$ cat src/rtl/ntt_ctrl_pkg.sv
// ntt_ctrl_pkg
// Shared definitions for the radix-2 NTT stage sequencer:
//   - ctrl_state_t : sequencer FSM states
//   - pipe_depth() : read-to-write distance (RAM read latency + butterfly latency)
//   - bf_addr()    : butterfly operand / twiddle address formula for stage s, butterfly k
package ntt_ctrl_pkg;

  // Widest transform the address helper has to handle (N = 4096).
  localparam int MAX_LOGN = 12;

  typedef enum logic [1:0] {
    ST_IDLE,
    ST_ISSUE,
    ST_DRAIN,
    ST_DONE
  } ctrl_state_t;

  typedef struct packed {
    logic [MAX_LOGN-1:0] addr0;
    logic [MAX_LOGN-1:0] addr1;
    logic [MAX_LOGN-1:0] tw;
  } bf_addr_t;

  function automatic int pipe_depth(input int rd_lat, input int bf_lat);
    return rd_lat + bf_lat;
  endfunction

  // Butterfly k of stage s works on a group of 2m words (m = 2^s).
  // g selects the group and p the position inside the lower half;
  // the twiddle is the p-th power of the 2m-th root, expressed as an
  // index into an N/2-entry ROM of powers of the N-th root.
  function automatic bf_addr_t bf_addr(input logic [3:0]          logn,
                                       input logic [3:0]          s,
                                       input logic [MAX_LOGN-1:0] k);
    logic [MAX_LOGN-1:0] m;
    logic [MAX_LOGN-1:0] g;
    logic [MAX_LOGN-1:0] p;
    bf_addr_t            r;
    m       = MAX_LOGN'(1) << s;
    g       = k >> s;
    p       = k & (m - MAX_LOGN'(1));
    r.addr0 = (g << (s + 4'd1)) | p;
    r.addr1 = r.addr0 + m;
    r.tw    = p << (logn - 4'd1 - s);
    return r;
  endfunction

endpackage

$ cat src/rtl/ntt_wb_delay.sv
// ntt_wb_delay
// Fixed-depth shift register that carries {valid, addr0, addr1} from the
// read side of the butterfly to the write side. Every stage is cleared by
// reset so no stale write can leak out after an abort.
// Ports:
//   clk     in  clock
//   reset   in  synchronous active-high clear of all stages
//   i_din   in  WIDTH  entry pushed every cycle
//   o_dout  out WIDTH  entry pushed DEPTH cycles earlier
module ntt_wb_delay #(
  parameter int DEPTH = 7,
  parameter int WIDTH = 17
) (
  input  logic             clk,
  input  logic             reset,
  input  logic [WIDTH-1:0] i_din,
  output logic [WIDTH-1:0] o_dout
);

  logic [WIDTH-1:0] r_stage [DEPTH];

  always_ff @(posedge clk) begin
    if (reset) begin
      for (int i = 0; i < DEPTH; i++) begin
        r_stage[i] <= '0;
      end
    end else begin
      r_stage[0] <= i_din;
      for (int i = 1; i < DEPTH; i++) begin
        r_stage[i] <= r_stage[i-1];
      end
    end
  end

  assign o_dout = r_stage[DEPTH-1];

endmodule

$ cat src/rtl/ntt2_stage_sequencer.sv
// ntt2_stage_sequencer
// Drives one pipelined modular butterfly through a full in-place radix-2
// DIT NTT (bit-reversed input) of N = 2^LOGN words. One butterfly is issued
// per cycle inside a stage; between stages the pipeline is drained so every
// write of stage s lands before stage s+1 reads anything.
// Ports:
//   clk, reset            clock, synchronous active-high reset
//   start                 begin a transform (only looked at when idle)
//   busy                  transform in progress, including the done cycle
//   done                  one-cycle pulse after the last write
//   stage                 current stage index
//   rd_en                 read strobe for both RAM ports
//   rd_addr0, rd_addr1    even / odd operand addresses
//   tw_addr               twiddle ROM address, aligned with rd_en
//   wr_en                 write strobe for both RAM ports
//   wr_addr0, wr_addr1    destinations of the sum / difference outputs
module ntt2_stage_sequencer
  import ntt_ctrl_pkg::*;
#(
  parameter int LOGN   = 8,
  parameter int BF_LAT = 6,
  parameter int RD_LAT = 1
) (
  input  logic                    clk,
  input  logic                    reset,
  input  logic                    start,
  output logic                    busy,
  output logic                    done,
  output logic [$clog2(LOGN)-1:0] stage,
  output logic                    rd_en,
  output logic [LOGN-1:0]         rd_addr0,
  output logic [LOGN-1:0]         rd_addr1,
  output logic [LOGN-2:0]         tw_addr,
  output logic                    wr_en,
  output logic [LOGN-1:0]         wr_addr0,
  output logic [LOGN-1:0]         wr_addr1
);

  localparam int PIPE = pipe_depth(RD_LAT, BF_LAT);
  localparam int SW   = $clog2(LOGN);
  localparam int KW   = LOGN - 1;
  localparam int DW   = $clog2(PIPE + 1);
  localparam int WBW  = 1 + 2 * LOGN;

  // k counts butterflies inside a stage; N/2-1 is all ones in KW bits.
  localparam logic [KW-1:0] K_LAST = {KW{1'b1}};
  localparam logic [SW-1:0] S_LAST = SW'(LOGN - 1);
  localparam logic [DW-1:0] D_LOAD = DW'(PIPE - 1);

  ctrl_state_t      r_state;
  ctrl_state_t      w_state_nxt;
  logic [SW-1:0]    r_s;
  logic [SW-1:0]    w_s_nxt;
  logic [KW-1:0]    r_k;
  logic [KW-1:0]    w_k_nxt;
  logic [DW-1:0]    r_dcnt;
  logic [DW-1:0]    w_dcnt_nxt;

  logic             w_issue;
  bf_addr_t         w_addr;
  logic [WBW-1:0]   w_wb_in;
  logic [WBW-1:0]   w_wb_out;

  always_ff @(posedge clk) begin
    if (reset) begin
      r_state <= ST_IDLE;
      r_s     <= '0;
      r_k     <= '0;
      r_dcnt  <= '0;
    end else begin
      r_state <= w_state_nxt;
      r_s     <= w_s_nxt;
      r_k     <= w_k_nxt;
      r_dcnt  <= w_dcnt_nxt;
    end
  end

  // The drain counter is loaded with PIPE-1 on the last issue so DRAIN lasts
  // exactly PIPE cycles; the last write of the stage happens in its final cycle.
  always_comb begin
    w_state_nxt = r_state;
    w_s_nxt     = r_s;
    w_k_nxt     = r_k;
    w_dcnt_nxt  = r_dcnt;
    case (r_state)
      ST_IDLE: begin
        if (start) begin
          w_state_nxt = ST_ISSUE;
          w_s_nxt     = '0;
          w_k_nxt     = '0;
        end
      end
      ST_ISSUE: begin
        if (r_k == K_LAST) begin
          w_state_nxt = ST_DRAIN;
          w_k_nxt     = '0;
          w_dcnt_nxt  = D_LOAD;
        end else begin
          w_k_nxt = r_k + 1'b1;
        end
      end
      ST_DRAIN: begin
        if (r_dcnt == '0) begin
          if (r_s == S_LAST) begin
            w_state_nxt = ST_DONE;
          end else begin
            w_state_nxt = ST_ISSUE;
            w_s_nxt     = r_s + 1'b1;
          end
        end else begin
          w_dcnt_nxt = r_dcnt - 1'b1;
        end
      end
      ST_DONE: begin
        w_state_nxt = ST_IDLE;
        w_s_nxt     = '0;
      end
      default: begin
        w_state_nxt = ST_IDLE;
      end
    endcase
  end

  always_comb begin
    w_addr = bf_addr(4'(LOGN), 4'(r_s), MAX_LOGN'(r_k));
  end

  assign w_issue  = (r_state == ST_ISSUE);
  assign busy     = (r_state != ST_IDLE);
  assign done     = (r_state == ST_DONE);
  assign stage    = r_s;
  assign rd_en    = w_issue;

  // Addresses are forced to 0 outside ISSUE so idle outputs (and invalid
  // delay-line entries) are all zero.
  assign rd_addr0 = w_issue ? w_addr.addr0[LOGN-1:0] : '0;
  assign rd_addr1 = w_issue ? w_addr.addr1[LOGN-1:0] : '0;
  assign tw_addr  = w_issue ? w_addr.tw[LOGN-2:0]    : '0;

  assign w_wb_in  = {w_issue, rd_addr0, rd_addr1};

  ntt_wb_delay #(
    .DEPTH (PIPE),
    .WIDTH (WBW)
  ) u_wb_delay (
    .clk    (clk),
    .reset  (reset),
    .i_din  (w_wb_in),
    .o_dout (w_wb_out)
  );

  assign wr_en    = w_wb_out[WBW-1];
  assign wr_addr0 = w_wb_out[2*LOGN-1:LOGN];
  assign wr_addr1 = w_wb_out[LOGN-1:0];

endmodule

$ cat config.mk
export PLATFORM = ihp-sg13g2
export DESIGN_NAME = ntt2_stage_sequencer
export DESIGN_NICKNAME = d
export VERILOG_FILES = /design/src/rtl/ntt_ctrl_pkg.sv /design/src/rtl/ntt_wb_delay.sv /design/src/rtl/ntt2_stage_sequencer.sv
export SDC_FILE = /design/constraint.sdc
export NUM_CORES = 1
export LEC_CHECK = 0
export ABC_CLOCK_PERIOD_IN_PS = 2000
export BUFFER_PORTS_ARGS = -buffer_cell sg13g2_buf_2
export CORE_ASPECT_RATIO = 0.75
export CORE_MARGIN = 25
export CORE_UTILIZATION = 35
export CTS_CLUSTER_DIAMETER = 80
export CTS_CLUSTER_SIZE = 8
export DETAILED_ROUTE_END_ITERATION = 10
export GPL_TIMING_DRIVEN = 0
export PLACE_DENSITY_LB_ADDON = 0.3
export SETUP_SLACK_MARGIN = 0.2
export SLEW_MARGIN = 20
export SYNTH_ARGS = -nofsm -noshare
export SYNTH_HDL_FRONTEND = slang
export SYNTH_HIERARCHICAL = 1
export SYNTH_SLANG_ARGS = --single-unit
$ cat constraint.sdc
create_clock -name clk -period 2 [get_ports clk]
set_input_delay 0.1 -clock clk [delete_from_list [all_inputs] [get_ports clk]]
set_output_delay 0.1 -clock clk [all_outputs]
set_load 0.01 [all_outputs]
==> impl_metrics.toml, run 1 <==
[route]
num_vias = 3465
ant_nets = 0
drt-initial-drc-count = 132
first_pass_iters = 4
vias_per_cell = 4.83
wl_per_cell_um = 21.2
drc = 0
drt_wl_total_um = 15200

[clock_tree]
cts_tree = "built"
clockBufferDepth = 3
htreeDepth = 5
clk_latency_ns = 0.36
cts_sinks = 134
clk_pin_slew_ns = 0.03
ctsRootBufferMaster = "buf_8"
numCtsBuffers = 49

[final_layout]
finalInstanceArea_um2 = 13600
layout-drive-gt1-share_pct = 32.6
finish.utilization_pct = 46.5
final.fill_count = 1673
antenna_cells = 0
synthToLayoutAreaGrowth_pct = 30.6
ff_latch_area_um2 = 6560
final_net_count = 716
multi_input_area_um2 = 2880

[floorplanning]
row_count = 39
fp.dieH_um = 199
die_x_um = 249
coreArea_um2 = 29200
tap_cells = 0
initial_utilization_pct = 35.6
fp.dieArea_um2 = 49700
io_pins = 49

[critical_path]
ff2ff_path_depth = 9
critical_path.max_stage_delay_ns = 0.19
cp.arrival_ns = 1.58
cp_common_cell = "buf_2"
crit_family = "buffers and inverters"
path_max_fanout = 8
r2r_start = "stage[0]"
r2r_slack_ns = 0.64
worstPathRequired_ns = 1.90
start_kind = "flip-flop"
crit_slowest_cell = "dfrbpq_1"
path_class = "reg -> out"
r2r-end = "u_wb_delay/r_stage[0][10]"
cp-end-kind = "output pin"
path_cells = "buf_4, buf_2, buf_2, buf_2, nand2_2, nand2b_1, a22oi_1, nor2_1, buf_2"
critPathBufInv = 5

[sta]
drv_fanout = 1
drv_slew = 0
setup_violations = 0
finalCritPeriodShare_pct = 84.1
fin_hold_ws_ns = 0.253
setup-tns-final_ns = 0
finalHoldViolations = 0
max-slew-margin-rel_pct = 72.7
rsz0062_at_grt = "yes"
clock.fmax_mhz = 594
clock_skew_ns = 0.0103
min_period_ns = 1.68
max_slew.worst_pin.slew_ns = 0.684

[min_path]
whs_endpoint = "u_wb_delay/r_stage[0][107]"
min_path_type = "reg -> reg"
worstHoldStart = "u_wb_delay/r_stage[0][90]"
holdPathStages = 1

[status]
outcome = "finished with violations"
failed_checks = "fanout limit"

[grt]
grt_max_degree = 17
grt_pass1_wl_um = 24500
grt_usage_pct = 4.31
grt-ovfl-total = 0
antenna_found_initial = 0
grt_pass1_vias = 3741

[place]
place_hpwl_um = 11200
gp_congestion = 0.538
place_area_um2 = 12000
io_buffers = 47

[power_and_ir_drop]
p_per_area_nw_per_um2 = 535
p_leak_nw = 1080
peakVddDrop_v = 0.0171

[logic_synthesis]
synth_area_per_cell_um2 = 23.0
synth_cells = 452
seq_area_frac_synth_pct = 63.1
yosysWarnings = 5
syn_area_um2 = 10400
ys_types = 34
ys_ff_latch = 134

[job]
drv_cap = 0
through the flow:
stage	setup slack (ns)	power, mW	instances
global placement	0.772	3.93	631
finish	0.318	7.27	717
detailed placement	0.418	3.95	659
floorplan	0.943	3.88	584
CTS	0.216	7.34	716
global route	0.197	7.50	717
synth_stat cells:
library cell | count | share of area (%)
and2_1 | 9 | 0.78
tiehi | 2 | 0.14
nor2_1 | 24 | 1.7
a22oi_1 | 4 | 0.42
nand2_1 | 14 | 0.98
inv_2 | 1 | 0.070
buf_4 | 2 | 0.28
o21ai_1 | 10 | 0.87
nor4_1 | 2 | 0.21
nor3_1 | 14 | 1.2
or4_1 | 1 | 0.14
and4_1 | 1 | 0.14
or2_1 | 4 | 0.35
a221oi_1 | 4 | 0.56
nor2b_2 | 100 | 12
nand4_1 | 2 | 0.21
a21oi_1 | 17 | 1.5
nand3_1 | 8 | 0.70
nand2b_2 | 2 | 0.28
and4_2 | 1 | 0.16
mux2_1 | 4 | 0.70
buf_8 | 5 | 1.1
mux4_1 | 3 | 1.1
nand2b_1 | 5 | 0.44
nand3b_1 | 1 | 0.12
dfrbpq_1 | 134 | 63
buf_2 | 6 | 0.52
buf_1 | 21 | 1.5
xnor2_1 | 3 | 0.42
nor4_2 | 1 | 0.21
nor2b_1 | 24 | 2.1
and2_2 | 1 | 0.10
buf_16 | 12 | 5.2
inv_1 | 10 | 0.52
placed cells by master, fill, tap and decap left out, types with 16 or more instances in the layout:
master | netlist | final
dfrbpq_1 | 134 | 134
tiehi | 2 | 134
nor2b_2 | 100 | 100
buf_2 | 6 | 57
buf_1 | 21 | 46
buf_8 | 5 | 38
buf_16 | 12 | 28
nor2_1 | 24 | 24
nor2b_1 | 24 | 24
inv_1 | 10 | 16
a21oi_1 | 17 | 16
registers in the layout (all words and copies together) (netlist names):
signal              cells
r_dcnt                  3
r_k                     7
r_state                 2
stage                   3
u_wb_delay/r_stage    119
layout make-up:
class	count	share of cell area, %
buffer	46	6.61
clock buffer	49	11.1
clock inverter	6	0.240
inverter	11	0.454
multi-input combinational	259	21.2
sequential	134	48.3
tie	134	7.15
timing repair buffer	78	4.98
cells by family (layout without fill, tap and decap cells):
group	count (synthesis)	after routing	share of synthesized area, %
simple gates	214	214	22.0
compound gates	35	35	3.33
xor+xnor	3	3	0.418
other cells	2	134	0.139
buf+inv	57	190	9.22
mux	7	7	1.80
flops	134	134	63.1
worst max path at each step:
stage,start,end,slack (ns),cells past startpoint
6_report,stage[0],rd_addr0[2],0.32,9
5_1_grt,stage[0],rd_addr0[2],0.20,9
4_1_cts,stage[0],rd_addr0[2],0.22,9
3_5_place_dp,stage[0],u_wb_delay/r_stage[0][10],0.42,9
3_3_place_gp,stage[2],u_wb_delay/r_stage[0][13],0.77,5
2_1_floorplan,stage[2],u_wb_delay/r_stage[0][3],0.94,5
power breakdown:
group | internal, mW | switching [mW] | total [mW]
sequential | 3.66 | 0.00549 | 3.66
combinational | 0.121 | 0.150 | 0.271
clock | 2.37 | 0.960 | 3.34
repair_timing:
| action | CTS | global route |
|---|---|---|
| endpoints found under the hold margin | 9 | 0 |
| cloned | 0 | 0 |
| setup buffers | 0 | 1 |
| pin swaps | 0 | 1 |
| resized for setup | 2 | 4 |
| endpoints found under the setup margin | 2 | 6 |
| hold buffers | 2 | 0 |
per-layer routing:
metal	wire, um	GRT usage (%)	vias up
Metal1	-	-	1949
Metal5	0	0	-
Metal4	295	0	0
Metal2	8520	10.8	1448
Metal3	6390	6.84	68
No activity file was read; power rests on OpenSTA's default activity.
==> inputs of run 2 (changes only) <==
ABC_CLOCK_PERIOD_IN_PS = 1600   (was 2000)
clock period = 1.6 ns   (was 2 ns; I/O delays follow)
==> impl_metrics.toml, run 2 (synthesis gave the netlist of run 1 again) <==
[critical_path]
worstPathRequired_ns = 1.52
cp.arrival_ns = 1.34
path_max_fanout = 6
crit_slowest_cell = "dfrbpq_2"
cp-end-kind = "output pin"
cp.depth = 9
path_cells = "buf_8, buf_16, buf_16, buf_16, buf_1, nor3_2, nor2_2, nor2_2, buf_2"
crit_family = "buffers and inverters"
cp_common_cell = "buf_16"
path_class = "reg -> out"
critical_path.max_stage_delay_ns = 0.19
ff2ff_path_depth = 15
critPathBufInv = 6
start_kind = "flip-flop"

[place]
place_hpwl_um = 11200
gp_congestion = 0.538
io_buffers = 47

[final_layout]
finish.utilization_pct = 49.0
mostFrequentLayoutCell = "tiehi"
final_net_count = 752
antenna_cells = 0
layout-drive-gt1-share_pct = 36.5
reg_top3 = "u_wb_delay/r_stage: 119 flops, r_k: 7 flops"
largest_register_ffs = 119
layout_common_cells = "134 x tiehi, 130 x dfrbpq_1, 101 x nor2b_2, 64 x buf_1, 58 x buf_2"
regMostFlops = "u_wb_delay/r_stage"
synthToLayoutAreaGrowth_pct = 37.5

[sta]
drv_fanout = 1
setup_violations = 0
drv_slew = 0
finalHoldViolations = 0
max-slew-margin-rel_pct = 72.9
clock.fmax_mhz = 703
setup-tns-final_ns = 0
finalCritPeriodShare_pct = 89.0
clock_skew_ns = 0.0102
rsz0062_at_grt = "yes"
min_period_ns = 1.42
max_slew.worst_pin.slew_ns = 0.680

[grt]
metal2_usage_pct = 11.6
use_metal3_pct = 6.94
top_usage_layer = "Metal2"
grt_max_degree = 17
grt_pass1_vias = 3857
antenna_found_initial = 0
grt_usage_pct = 4.51
gr-usage-metal4_pct = 0
grt_pass1_wl_um = 25600
grt-ovfl-total = 0

[route]
vias_per_cell = 4.96
ant_nets = 0
num_vias = 3738
first_pass_iters = 4
drc = 0
drt_wl_total_um = 16800
drt-initial-drc-count = 179
wl_per_cell_um = 22.3

[floorplanning]
coreArea_um2 = 29200
fp.dieArea_um2 = 49700
io_pins = 49
fp.dieH_um = 199
initial_utilization_pct = 35.6
row_count = 39
die_x_um = 249
tap_cells = 0

[power_and_ir_drop]
peakVddDrop_v = 0.0213
p_per_area_nw_per_um2 = 640
p_leak_nw = 1050

[clock_tree]
clk_latency_ns = 0.36
cts_tree = "built"
clockBufferDepth = 3
clk_pin_slew_ns = 0.03
numCtsBuffers = 49
htreeDepth = 5
ctsRootBufferMaster = "buf_8"
cts_sinks = 134

[status]
failed_checks = "fanout limit"
outcome = "finished with violations"

[job]
drv_cap = 0

[min_path]
holdPathStages = 3
min_path_type = "in -> reg"
run 2: cell count changes in the layout (fill, tap and decap cells not counted), sizes merged:
cell         delta
buf            +34
dlygate4sd3     +2
run 2: report_power, final:
part	switching [mW]	internal [mW]	total (mW)
logic	0.208	0.195	0.403
registers	0.00593	4.57	4.58
clock network	1.20	2.97	4.17
total	1.42	7.74	9.15
run 2: routing by layer:
layer   vias up  wire length [um]
Metal3      128              6680
Metal4        4               632
Metal2     1589              9430
Metal1     2017                 -
Metal5        -                26
run 2: what timing repair did:
item / 4_1_cts / 5_1_grt
endpoints found under the setup margin: 25 / 23
pin swaps: 5 / 15
endpoints found under the hold margin: 9 / 0
setup buffers: 21 / 14
gates resized for setup: 40 / 29
hold buffers: 4 / 0
run 2: path summary, 6_finish.rpt:
path | slack, ns | endpoint | start
max | 0.18 | rd_addr1[0] | stage[0]
max reg2reg | 0.21 | u_wb_delay/r_stage[0][10] | stage[0]
min | 0.08 | r_dcnt[0] | reset
min reg2reg | 0.25 | u_wb_delay/r_stage[0][107] | u_wb_delay/r_stage[0][90]
run 2: worst min-delay path, cell delays in order:
cell,delay (ns)
buf_4,0.07
buf_1,0.18
a21oi_1,0.07
run 2: area by class of cell:
class,count,area (um2)
fillers,1614,14900
flip-flops and latches,134,6570
multi-input cells,259,2980
clock buffers,49,1500
repair buffers,114,1200
plain buffers,46,991
tie cells,134,973
inverters,11,61.7
clock inverters,6,32.7
run 2: metrics by stage:
stage / hold WS [ns] / area [um2] / power (mW) / std cells / setup slack, ns
3_5_place_dp: 0.208 / 12000 / 4.94 / 659 / 0.0177
6_report: 0.0802 / 14300 / 9.15 / 753 / 0.177
3_3_place_gp: 0.234 / 11800 / 4.91 / 631 / 0.372
5_1_grt: 0.0707 / 14300 / 9.44 / 753 / 0.0806
4_1_cts: 0.0457 / 14000 / 9.21 / 739 / 0.201
2_1_floorplan: 0.203 / 11400 / 4.85 / 584 / 0.543
